## src/rtl/gcd_operand_feeder.sv

```systemverilog
`default_nettype none
// ============================================================================
// gcd_operand_feeder: FIFO-buffered operand sequencer and result capture for
// the GCD core, with a WAIT watchdog. Optional feature macro: GCD_ZERO_BYPASS_EN
// Revision: 1.0
// ============================================================================
module gcd_operand_feeder #(
  parameter int WIDTH   = 16,
  parameter int DEPTH   = 4,
  parameter int TIMEOUT = 1024
) (
  input  logic                   clk,
  input  logic                   rst,
  input  logic                   in_valid,
  output logic                   in_ready,
  input  logic [WIDTH-1:0]       in_a,
  input  logic [WIDTH-1:0]       in_b,
  output logic                   out_valid,
  input  logic                   out_ready,
  output logic [WIDTH-1:0]       out_gcd,
  output logic                   out_err,
  output logic                   gcd_start,
  output logic [WIDTH-1:0]       gcd_data_in,
  input  logic                   gcd_done,
  input  logic [WIDTH-1:0]       gcd_result,
  output logic                   busy,
  output logic [$clog2(DEPTH):0] fifo_count
);

  localparam int AW  = $clog2(DEPTH);
  localparam int CW  = AW + 1;
  localparam int WDW = $clog2(TIMEOUT);
  localparam logic [WDW-1:0] WD_LAST    = WDW'(TIMEOUT - 1);
  localparam logic [CW-1:0]  FULL_COUNT = CW'(DEPTH);

  typedef enum logic [2:0] {
    S_IDLE   = 3'd0,
    S_LOAD_A = 3'd1,
    S_LOAD_B = 3'd2,
    S_WAIT   = 3'd3,
    S_OUT    = 3'd4
  } state_t;

  state_t           state_q, state_d;
  logic [AW-1:0]    wr_ptr_q, wr_ptr_d;
  logic [AW-1:0]    rd_ptr_q, rd_ptr_d;
  logic [CW-1:0]    count_q, count_d;
  logic [WIDTH-1:0] a_q, a_d;
  logic [WIDTH-1:0] b_q, b_d;
  logic [WDW-1:0]   wd_q, wd_d;
  logic             out_valid_q, out_valid_d;
  logic [WIDTH-1:0] out_gcd_q, out_gcd_d;
  logic             out_err_q, out_err_d;

  logic [WIDTH-1:0] fifo_a_mem [DEPTH];
  logic [WIDTH-1:0] fifo_b_mem [DEPTH];

  logic             fifo_empty;
  logic             push;
  logic             pop;
  logic [WIDTH-1:0] head_a;
  logic [WIDTH-1:0] head_b;

  assign fifo_empty = (count_q == '0);
  assign head_a     = fifo_a_mem[rd_ptr_q];
  assign head_b     = fifo_b_mem[rd_ptr_q];

  // A slot freed by this cycle's pop may be refilled in the same cycle.
  assign in_ready = (count_q < FULL_COUNT) || pop;
  assign push     = in_valid && in_ready;

  always_ff @(posedge clk) begin
    if (push) begin
      fifo_a_mem[wr_ptr_q] <= in_a;
      fifo_b_mem[wr_ptr_q] <= in_b;
    end
  end

  always_comb begin
    state_d     = state_q;
    a_d         = a_q;
    b_d         = b_q;
    wd_d        = wd_q;
    out_valid_d = out_valid_q;
    out_gcd_d   = out_gcd_q;
    out_err_d   = out_err_q;
    pop         = 1'b0;

    case (state_q)
      S_IDLE: begin
        pop = !fifo_empty;
      end
      S_LOAD_A: begin
        state_d = S_LOAD_B;
      end
      S_LOAD_B: begin
        wd_d    = '0;
        state_d = S_WAIT;
      end
      S_WAIT: begin
        if (gcd_done) begin
          out_gcd_d   = gcd_result;
          out_err_d   = 1'b0;
          out_valid_d = 1'b1;
          state_d     = S_OUT;
        end else if (wd_q == WD_LAST) begin
          out_gcd_d   = '0;
          out_err_d   = 1'b1;
          out_valid_d = 1'b1;
          state_d     = S_OUT;
        end else begin
          wd_d = wd_q + WDW'(1);
        end
      end
      S_OUT: begin
        if (out_ready) begin
          out_valid_d = 1'b0;
          if (fifo_empty) begin
            state_d = S_IDLE;
          end else begin
            pop = 1'b1;
          end
        end
      end
      default: begin
        state_d = S_IDLE;
      end
    endcase

    if (pop) begin
      a_d     = head_a;
      b_d     = head_b;
      state_d = S_LOAD_A;
`ifdef GCD_ZERO_BYPASS_EN
      // A zero operand would hang the core; answer directly with the other one.
      if ((head_a == '0) || (head_b == '0)) begin
        out_gcd_d   = head_a | head_b;
        out_err_d   = 1'b0;
        out_valid_d = 1'b1;
        state_d     = S_OUT;
      end
`endif
    end
  end

  always_comb begin
    wr_ptr_d = push ? (wr_ptr_q + AW'(1)) : wr_ptr_q;
    rd_ptr_d = pop  ? (rd_ptr_q + AW'(1)) : rd_ptr_q;
    case ({push, pop})
      2'b10:   count_d = count_q + CW'(1);
      2'b01:   count_d = count_q - CW'(1);
      default: count_d = count_q;
    endcase
  end

  always_ff @(posedge clk) begin
    if (rst) begin
      state_q     <= S_IDLE;
      wr_ptr_q    <= '0;
      rd_ptr_q    <= '0;
      count_q     <= '0;
      a_q         <= '0;
      b_q         <= '0;
      wd_q        <= '0;
      out_valid_q <= 1'b0;
      out_gcd_q   <= '0;
      out_err_q   <= 1'b0;
    end else begin
      state_q     <= state_d;
      wr_ptr_q    <= wr_ptr_d;
      rd_ptr_q    <= rd_ptr_d;
      count_q     <= count_d;
      a_q         <= a_d;
      b_q         <= b_d;
      wd_q        <= wd_d;
      out_valid_q <= out_valid_d;
      out_gcd_q   <= out_gcd_d;
      out_err_q   <= out_err_d;
    end
  end

  always_comb begin
    case (state_q)
      S_LOAD_A:        gcd_data_in = a_q;
      S_LOAD_B, S_WAIT: gcd_data_in = b_q;
      default:         gcd_data_in = '0;
    endcase
  end

  assign gcd_start  = (state_q == S_LOAD_A);
  assign busy       = (state_q != S_IDLE);
  assign out_valid  = out_valid_q;
  assign out_gcd    = out_gcd_q;
  assign out_err    = out_err_q;
  assign fifo_count = count_q;

endmodule
`default_nettype wire

```

## config.mk

```make
export PLATFORM = asap7
export DESIGN_NAME = gcd_operand_feeder
export DESIGN_NICKNAME = d
export VERILOG_FILES = /design/src/rtl/gcd_operand_feeder.sv
export SDC_FILE = /design/constraint.sdc
export NUM_CORES = 1
export LEC_CHECK = 0
export BUFFER_PORTS_ARGS = -buffer_cell BUFx2_ASAP7_75t_R
export CORE_MARGIN = 1
export CORE_UTILIZATION = 40
export CORNER = TC
export DETAILED_ROUTE_END_ITERATION = 7
export GPL_TIMING_DRIVEN = 1
export PLACE_DENSITY = 0.6
export SLEW_MARGIN = 10
export SYNTH_ARGS = -nofsm -noshare
export SYNTH_HDL_FRONTEND = slang
export SYNTH_SLANG_ARGS = --single-unit
```

## constraint.sdc

```tcl
# times in ps, capacitances in fF
create_clock -name clk -period 590 [get_ports clk]
set_input_delay 118 -clock clk [delete_from_list [all_inputs] [get_ports clk]]
set_output_delay 118 -clock clk [all_outputs]
set_load 1 [all_outputs]
```

==> results.cfg, run 1 <==
[critical_path]
setup.worst_path.start = state_q[2]
crit-reg2reg-launch = state_q[2]
critical_path_arrival_ps = 394
path_max_fanout = 16
rrSetupSlack_ps = 215
path_delay_family = simple AND/OR/NAND/NOR gates
crit_chain = INVx1, OR3x1, INVx1, AO32x1, BUFx2
worstSetupPathType = flop to output port
worstPathRequired_ps = 472
crit_path_top_delay_cell = OR3x1
start_kind = flop
crit_path_max_incr_delay_ps = 103
crit_top_cell = INVx1
end_kind = output port
cp_num_buf_inv = 3
worstReg2RegEnd = fifo_b_mem[0][12]
reg2reg_depth = 6

[place]
portBuffers = 92
dpl_cell_area_um2 = 132.5
gp_congestion = 0.5367
dpl.hpwl_um = 1529

[worst_hold_path]
whs_endpoint = out_gcd[8]
worstHoldStart = gcd_result[8]
hold_depth = 2
hp-class = input pin to flop

[pwr]
p_leak_nw = 114.2
max-vdd-ir-drop_v = 0.003045
cellPowerDensity_nw_per_um2 = 11210

[clock_tree]
cts_sinks = 198
clk_pin_slew_ps = 19
cts.repair.resized = 0
htreeDepth = 4
root_buffer = BUFx4
post-cts-setup-buffers = 0
clkLatencyLatePin_ps = 88
clock_path_buffers = 2
cts_tree = built
cts_made_buffers = 17
ctsHoldBuffers = 0

[logic_synthesis]
yosysSeqAreaShare_pct = 45.55
synthesis.area_um2 = 126.8
synth_nets = 997
synth_cells = 944
synth_cell_types = 31
synth_warnings = 1
synth_area_per_cell_um2 = 0.1343
ys_seq_elements = 198

[grt]
m2_usage_pct = 19.47
busiest_layer = M2
overflow = 0
grt_start_max_net_pins = 102
grt_pass1_vias = 7201
use_m4_pct = 2.240
grtUsagem3_pct = 13.43
grt_usage_pct = 7.577
grt_first_pass_wirelength_um = 3751

[sta]
rsz0062_at_grt = false
fin_crit_ps = 512.3
tns_ps = 0
timing.fmax_ghz = 1.952
finalHoldViolations = 0
slew_headroom_pct = 28.23
final-max-slew-violation-count = 0
hold_ws_ps = 49.76
worst_slew_pin_slew_ps = 229.7
final.period_utilization_pct = 86.83
setup_viol = 0
clock_skew_ps = 6.828

[floorplan]
dieArea_um2 = 392.1
fp.dieH_um = 19.80
die_w_um = 19.80
ios = 93
placeableCoreArea_um2 = 311.8
start_util_pct = 40.65
rows = 65

[detailed_routing]
routedWlPerCell_um = 2.095
drt-total-wl_um = 2390
drc = 0
final_antenna_net_count = 0
drt_iter0_markers = 136
vias = 7911
dr.pass1.iters = 4
via_per_inst = 6.933

[layout]
syn_to_final_growth_pct = 9.351
layout.nets = 1051
design_area_um2 = 138.6
drive_gt1_share_pct = 32.15
antenna_cells = 0
utilization_pct = 44.46

[outcome]
outcome = finished clean

[run]
max_cap_viol_count = 0
worst register-to-register path, delay by kind of cell (launching register included):
family | cells | stage delay (ps)
AND/OR/NAND/NOR | 2 | 120
AO/OA/AOI/OAI | 3 | 113
flip-flops | 1 | 78
buffers and inverters | 1 | 58
sequential cells by signal, indices dropped and copies added (netlist names):
name        flops
fifo_b_mem     64
a_q            16
rd_ptr_q        2
out_err         1
wr_ptr_q        2
out_valid       1
out_gcd        16
b_q            16
fifo_a_mem     64
state_q         3
wd_q           10
fifo_count      3
worst max-delay path by stage:
| stage | endpoint | cells past startpoint |
|---|---|---|
| 2_1_floorplan | gcd_data_in[10] | 6 |
| 3_3_place_gp | gcd_data_in[15] | 5 |
| 3_5_place_dp | gcd_data_in[15] | 5 |
| 4_1_cts | gcd_data_in[15] | 5 |
| 5_1_grt | gcd_data_in[15] | 5 |
| 6_report | gcd_data_in[15] | 5 |
cells by family (layout without fill, tap and decap cells):
| logic type | after synthesis | count (layout) | synth area share [%] |
|---|---|---|---|
| compound gates | 318 | 318 | 28.07 |
| simple gates | 249 | 249 | 17.43 |
| flops | 198 | 198 | 45.55 |
| buf+inv | 175 | 242 | 8.454 |
| xor+xnor | 4 | 4 | 0.5061 |
where the power goes:
group	internal [W]	total, W	leakage [nW]	switching (W)
Clock	0.000205	0.000352	9.11	0.000147
Sequential	0.000628	0.000731	45.0	0.000103
Combinational	0.000266	0.000471	60.0	0.000205
Total	0.00110	0.00155	114	0.000454
layout by cell type, fill, tap and decap left out, types with 5 or more instances in the layout:
| master | instances |
|---|---|
| OR2x2 | 5 |
| BUFx6f | 5 |
| BUFx3 | 5 |
| OAI21x1 | 8 |
| OR3x1 | 17 |
| OA21x2 | 9 |
| BUFx10 | 22 |
| AO22x1 | 7 |
| AOI211x1 | 26 |
| OAI22x1 | 15 |
| AO21x2 | 48 |
| AO21x1 | 107 |
| AND3x1 | 10 |
| NAND2x1 | 43 |
| INVx1 | 108 |
| BUFx2 | 92 |
| OA211x2 | 81 |
| NOR2x1 | 133 |
| AND2x2 | 32 |
| DFFHQNx1 | 197 |
| AOI21x1 | 5 |
| AO22x2 | 10 |
synthesized netlist by cell type:
cell      count  share of area, %
AO21x1      107               7.4
OA21x2        9              0.72
AOI21x1       5              0.46
OR5x1         1             0.092
AND4x1        2              0.16
OR4x1         3              0.24
AO22x2       10               1.2
NOR2x2        1              0.12
OR3x1        17               1.2
INVx1       108               3.7
AND2x2       32               2.2
AO32x1        1             0.092
XNOR2x2       3              0.38
BUFx6f       12               1.4
XOR2x2        1              0.13
BUFx4f        2              0.18
OR2x2         5              0.35
BUFx2        43               2.5
OA211x2      81               7.5
BUFx3        10              0.69
NOR2x1      133               9.2
OAI21x1       8              0.74
AO21x2       48               3.9
AND3x1       10              0.69
AO22x1        7              0.72
OAI22x1      15               1.7
NAND3x1       2              0.25
NAND2x1      43               3.0
AOI221x1      1              0.16
AOI211x1     26               3.6
DFFHQNx1    198                46
routing by layer:
metal  part of all wire, %  wire (µm)
M2                      47       1121
M3                      43       1022
M4                     7.9        188
M5                     2.4         57
M6                       0          0
M7                       0          0
cell type report:
cell class                 count  area [µm²]
fill                        1581       173.2
clock inverter                 5      0.4520
inverter                     108       4.724
multi-input combinational    571       58.31
timing repair buffer         102       7.873
clock buffer                  27       5.701
tap                          130       3.791
sequential                   198       57.77
per-stage QoR:
stage / setup WS, ps / total power [W] / instances
2_1_floorplan: 256.0 / 0.001165 / 944
3_3_place_gp: 176.0 / 0.001217 / 1109
3_5_place_dp: 170.8 / 0.001218 / 1109
4_1_cts: 74.41 / 0.001563 / 1141
5_1_grt: 57.41 / 0.001606 / 1141
6_report: 77.73 / 0.001553 / 1141
Power figures use the tool's default switching activity.
==> run 2: changes to the inputs <==
Settings changed: CTS_BUF_LIST set to BUFx2_ASAP7_75t_R BUFx4_ASAP7_75t_R BUFx8_ASAP7_75t_R.
==> run 2 against run 1 <==
  * Critical path depth did not move
  * Global-route usage barely moved
  * Via count rose by 0.62%
  * Non-clock buffer count did not move
  * Sequential power barely moved
  * Clock skew fell by 0.25 ps
  * Worst setup slack improved by 7.4 ps
  * Sequential cell count did not move
  * Die area did not move
  * Highest routed layer unchanged
==> results.cfg, run 2 (same netlist as run 1, synthesis figures left out) <==
[detailed_routing]
final_antenna_net_count = 0
drc = 0
vias = 7960
drt-total-wl_um = 2393
drt_iter0_markers = 144
routedWlPerCell_um = 2.097
via_per_inst = 6.976
dr.pass1.iters = 3

[grt]
grt_start_max_net_pins = 102
grt_first_pass_wirelength_um = 3750
grt_pass1_vias = 7181
overflow = 0
grt_usage_pct = 7.567

[clock_tree]
cts_sinks = 198
clk_pin_slew_ps = 20
htreeDepth = 4
cts_tree = built
clock_path_buffers = 2
clkLatencyLatePin_ps = 83
post-cts-setup-buffers = 0
root_buffer = BUFx4
cts.repair.resized = 0
ctsHoldBuffers = 0
cts_made_buffers = 17

[layout]
layout_commonest_cell = DFFHQNx1
layout.nets = 1051
antenna_cells = 0
drive_gt1_share_pct = 32.15
utilization_pct = 43.84
top_regs = fifo_a_mem: 64 flops, fifo_b_mem: 64 flops
final_cell_mix = DFFHQNx1 (197), NOR2x1 (133), INVx1 (108)
syn_to_final_growth_pct = 7.833

[critical_path]
reg2reg_depth = 6
worstPathRequired_ps = 472
crit-reg2reg-launch = state_q[2]
crit_top_cell = INVx1
worstReg2RegEnd = fifo_b_mem[0][12]
critical_path_arrival_ps = 387
crit_chain = INVx1, OR3x1, INVx1, AO32x1, BUFx2
crit_path_top_delay_cell = OR3x1
rrSetupSlack_ps = 216
crit_path_max_incr_delay_ps = 103
worstSetupPathType = flop to output port
start_kind = flop
end_kind = output port
path_max_fanout = 16

[sta]
finalHoldViolations = 0
tns_ps = 0
timing.fmax_ghz = 1.981
final-max-slew-violation-count = 0
setup_viol = 0
clock_skew_ps = 6.577
slew_headroom_pct = 30.76
final.period_utilization_pct = 85.57
fin_crit_ps = 504.9
rsz0062_at_grt = false
worst_slew_pin_slew_ps = 221.6

[floorplan]
ios = 93
die_w_um = 19.80
placeableCoreArea_um2 = 311.8
dieArea_um2 = 392.1
start_util_pct = 40.65
fp.dieH_um = 19.80
rows = 65

[place]
portBuffers = 92
dpl.hpwl_um = 1529
gp_congestion = 0.5367

[worst_hold_path]
hp-class = input pin to flop
hold_depth = 2
worstHoldStart = gcd_result[8]
whs_endpoint = out_gcd[8]

[pwr]
max-vdd-ir-drop_v = 0.002449
p_leak_nw = 110.5
finalPower_w = 0.001455
cellPowerDensity_nw_per_um2 = 10650

[run]
max_cap_viol_count = 0

[outcome]
outcome = finished clean
==> run 2: changes by cell type in the layout (fill, tap and decap cells not counted) <==
cell / change
BUFx10: -22
BUFx24: -2
BUFx8: +18
INVx4: +2
INVx2: +6
BUFx4f: -2
==> run 2: power breakdown <==
| group | total [W] | switching (W) | internal (W) |
|---|---|---|---|
| combinational | 0.000470 | 0.000205 | 0.000266 |
| sequential | 0.000729 | 0.000103 | 0.000626 |
| clock | 0.000256 | 0.000142 | 0.000114 |
==> run 2: how the worst max path moves through the flow <==
stage                          start               to
final                     state_q[2]  gcd_data_in[15]
after floorplan           state_q[2]  gcd_data_in[10]
after CTS                 state_q[2]  gcd_data_in[15]
after global placement    state_q[2]  gcd_data_in[15]
after detailed placement  state_q[2]  gcd_data_in[15]
after global routing      state_q[2]  gcd_data_in[15]
==> run 2: final cells by class <==
class	count	area (µm²)
clock buffers	19	3.251
clock inverters	13	0.9769
fillers	1589	175.1
inverters	108	4.724
multi-input cells	571	58.31
flip-flops and latches	198	57.77
well taps	130	3.791
repair buffers	102	7.873
==> run 2: routing by layer <==
layer  GRT usage (%)  routed length (µm)
M2             19.51                1126
M3             13.38                1023
M4             2.270                 185
M5             2.046                  58
M6                 0                   0
M7                 0                   0
==> run 2: critical path, delay by kind of cell (launching register included) <==
family	cells	cell delay [ps]
buffers and inverters	3	87
AO/OA/AOI/OAI	1	40
flip-flops	1	76
AND/OR/NAND/NOR	1	103
==> run 2: per-stage QoR <==
stage / hold slack (ps) / instances / area, µm² / setup slack (ps)
after floorplan: 53.49 / 944 / 126.8 / 256.0
after global placement: 57.80 / 1109 / 132.5 / 176.0
after detailed placement: 57.18 / 1109 / 132.5 / 170.8
after CTS: 50.80 / 1141 / 136.7 / 79.85
after global routing: 46.94 / 1141 / 136.7 / 63.14
final: 54.83 / 1141 / 136.7 / 85.14
==> run 3: changes to the inputs <==
Clock period 590 ps to 523 ps, I/O delays scaled along.
==> run 3 against run 2 <==
  * Worst setup slack got worse by 15 ps
  * Non-clock buffer count rose by 3
  * Hold slack got worse by 15 ps
  * Sequential share of layout area fell by 0.61 points
  * Register-to-register slack got worse by 48 ps
  * Wire length fell by 0.50%
  * Cell area rose by 1.5%
  * Clock skew fell by 0.28 ps
  * Clock power rose by 20%
  * First-iteration DRC count rose by 12%
==> results.cfg, run 3 (same netlist as run 1, synthesis figures left out) <==
[sta]
fin_ws_ps = 69.86
finalHoldViolations = 0
timing.fmax_ghz = 2.207
final-max-slew-violation-count = 0
final.period_utilization_pct = 86.64
worst_slew_pin_slew_ps = 186.8
fin_crit_ps = 453.1
tns_ps = 0
setup_viol = 0
rsz0062_at_grt = false
clock_skew_ps = 6.302
slew_headroom_pct = 41.64

[detailed_routing]
vias = 7853
via_per_inst = 6.865
routedWlPerCell_um = 2.081
drt-total-wl_um = 2381
dr.pass1.iters = 4
drc = 0
final_antenna_net_count = 0
drt_iter0_markers = 161

[outcome]
outcome = finished clean

[floorplan]
placeableCoreArea_um2 = 311.8
dieArea_um2 = 392.1
rows = 65
ios = 93
start_util_pct = 40.65
die_w_um = 19.80
fp.dieH_um = 19.80

[layout]
fillCellCount = 1525
antenna_cells = 0
finalNonFillerCells = 1144
final_cell_mix = DFFHQNx1 (197), NOR2x1 (133), INVx1 (108)
syn_to_final_growth_pct = 9.408
top_regs = fifo_a_mem: 64 flops, fifo_b_mem: 64 flops
drive_gt1_share_pct = 32.35
layout_commonest_cell = DFFHQNx1
layout.nets = 1054

[grt]
grt_first_pass_wirelength_um = 3744
grt_start_max_net_pins = 65
grt_usage_pct = 7.531
overflow = 0
grt_pass1_vias = 7185

[clock_tree]
cts_sinks = 198
cts_tree = built
clk_pin_slew_ps = 22
clkLatencyLatePin_ps = 83
cts.repair.resized = 0
cts_made_buffers = 17
clock_path_buffers = 2
ctsHoldBuffers = 0
post-cts-setup-buffers = 0
htreeDepth = 4
root_buffer = BUFx4

[critical_path]
reg2reg_depth = 6
start_kind = flop
worstReg2RegEnd = fifo_a_mem[1][5]
crit_path_end = gcd_data_in[15]
crit_chain = INVx1, OR3x1, BUFx3, INVx1, AO32x1, BUFx2
worstPathRequired_ps = 418
crit_top_cell = INVx1
cp_num_cells = 6
cp_num_buf_inv = 4
path_max_fanout = 16
end_kind = output port
crit_path_top_delay_cell = DFFHQNx1
rrSetupSlack_ps = 168
path_delay_family = buffers and inverters
crit_path_max_incr_delay_ps = 79
worstSetupPathType = flop to output port
crit-reg2reg-launch = state_q[0]
critical_path_arrival_ps = 349
setup.worst_path.start = state_q[2]

[place]
gp_congestion = 0.5439
portBuffers = 92
dpl.hpwl_um = 1507
pre_cts_slack_ps = 138.2
dp_cells = 1112

[worst_hold_path]
hold_depth = 2
hp-class = input pin to flop

[pwr]
clock_power_share_pct = 18.4
max-vdd-ir-drop_v = 0.002812
p_seq_share_pct = 49.4
pwr-share-comb_pct = 32.1
p_leak_nw = 111.9
power_switching_w = 0.0005275
cellPowerDensity_nw_per_um2 = 11970
p_int_w = 0.001132
p_sw_share_pct = 31.78

[run]
max_cap_viol_count = 0
run 3: cell type report:
cell class              instances  area (µm²)  share of cell area (%)
multi-input cells             571       58.31                   42.04
flip-flops and latches        198       57.77                   41.65
repair buffers                105       8.194                   5.908
inverters                     108       4.724                   3.406
well taps                     130       3.791                   2.733
clock inverters                15       3.003                   2.166
clock buffers                  17       2.901                   2.092
run 3: metrics by stage:
| stage | hold WS (ps) | utilization [%] | area (µm²) | total power [W] |
|---|---|---|---|---|
| after floorplan | 53.49 | - | 126.8 | 0.001314 |
| after global placement | 57.42 | 42.59 | 132.8 | 0.001374 |
| after detailed placement | 56.97 | 42.59 | 132.8 | 0.001375 |
| after CTS | 35.80 | 44.48 | 138.7 | 0.001672 |
| after global routing | 31.99 | 44.48 | 138.7 | 0.001721 |
| final | 39.75 | 44.48 | 138.7 | 0.001659 |
run 3: worst min-delay path by stage:
stage,start,to
2_1_floorplan,wd_q[9],wd_q[9]
3_3_place_gp,wd_q[9],wd_q[9]
3_5_place_dp,wd_q[9],wd_q[9]
4_1_cts,gcd_result[9],out_gcd[9]
5_1_grt,gcd_result[9],out_gcd[9]
6_report,gcd_result[9],out_gcd[9]
run 3: power by group through the flow:
stage	clock network [W]	logic (W)	registers [W]
finish	0.000306	0.000533	0.000820
global route	0.000325	0.000565	0.000830
CTS	0.000312	0.000537	0.000822
detailed placement	0	0.000535	0.000841
global placement	0	0.000531	0.000842
floorplan	0	0.000490	0.000824
run 3: layer usage:
| layer | part of all wire, % | wire length [µm] | global-route usage, % | up-vias |
|---|---|---|---|---|
| M1 | - | - | - | 3285 |
| M2 | 45 | 1068 | 18.85 | 4233 |
| M3 | 44 | 1049 | 13.57 | 289 |
| M4 | 8.7 | 206 | 2.692 | 46 |
| M5 | 2.4 | 57 | 1.878 | 0 |
| M6 | 0 | 0 | 0 | 0 |
| M7 | 0 | 0 | 0 | - |
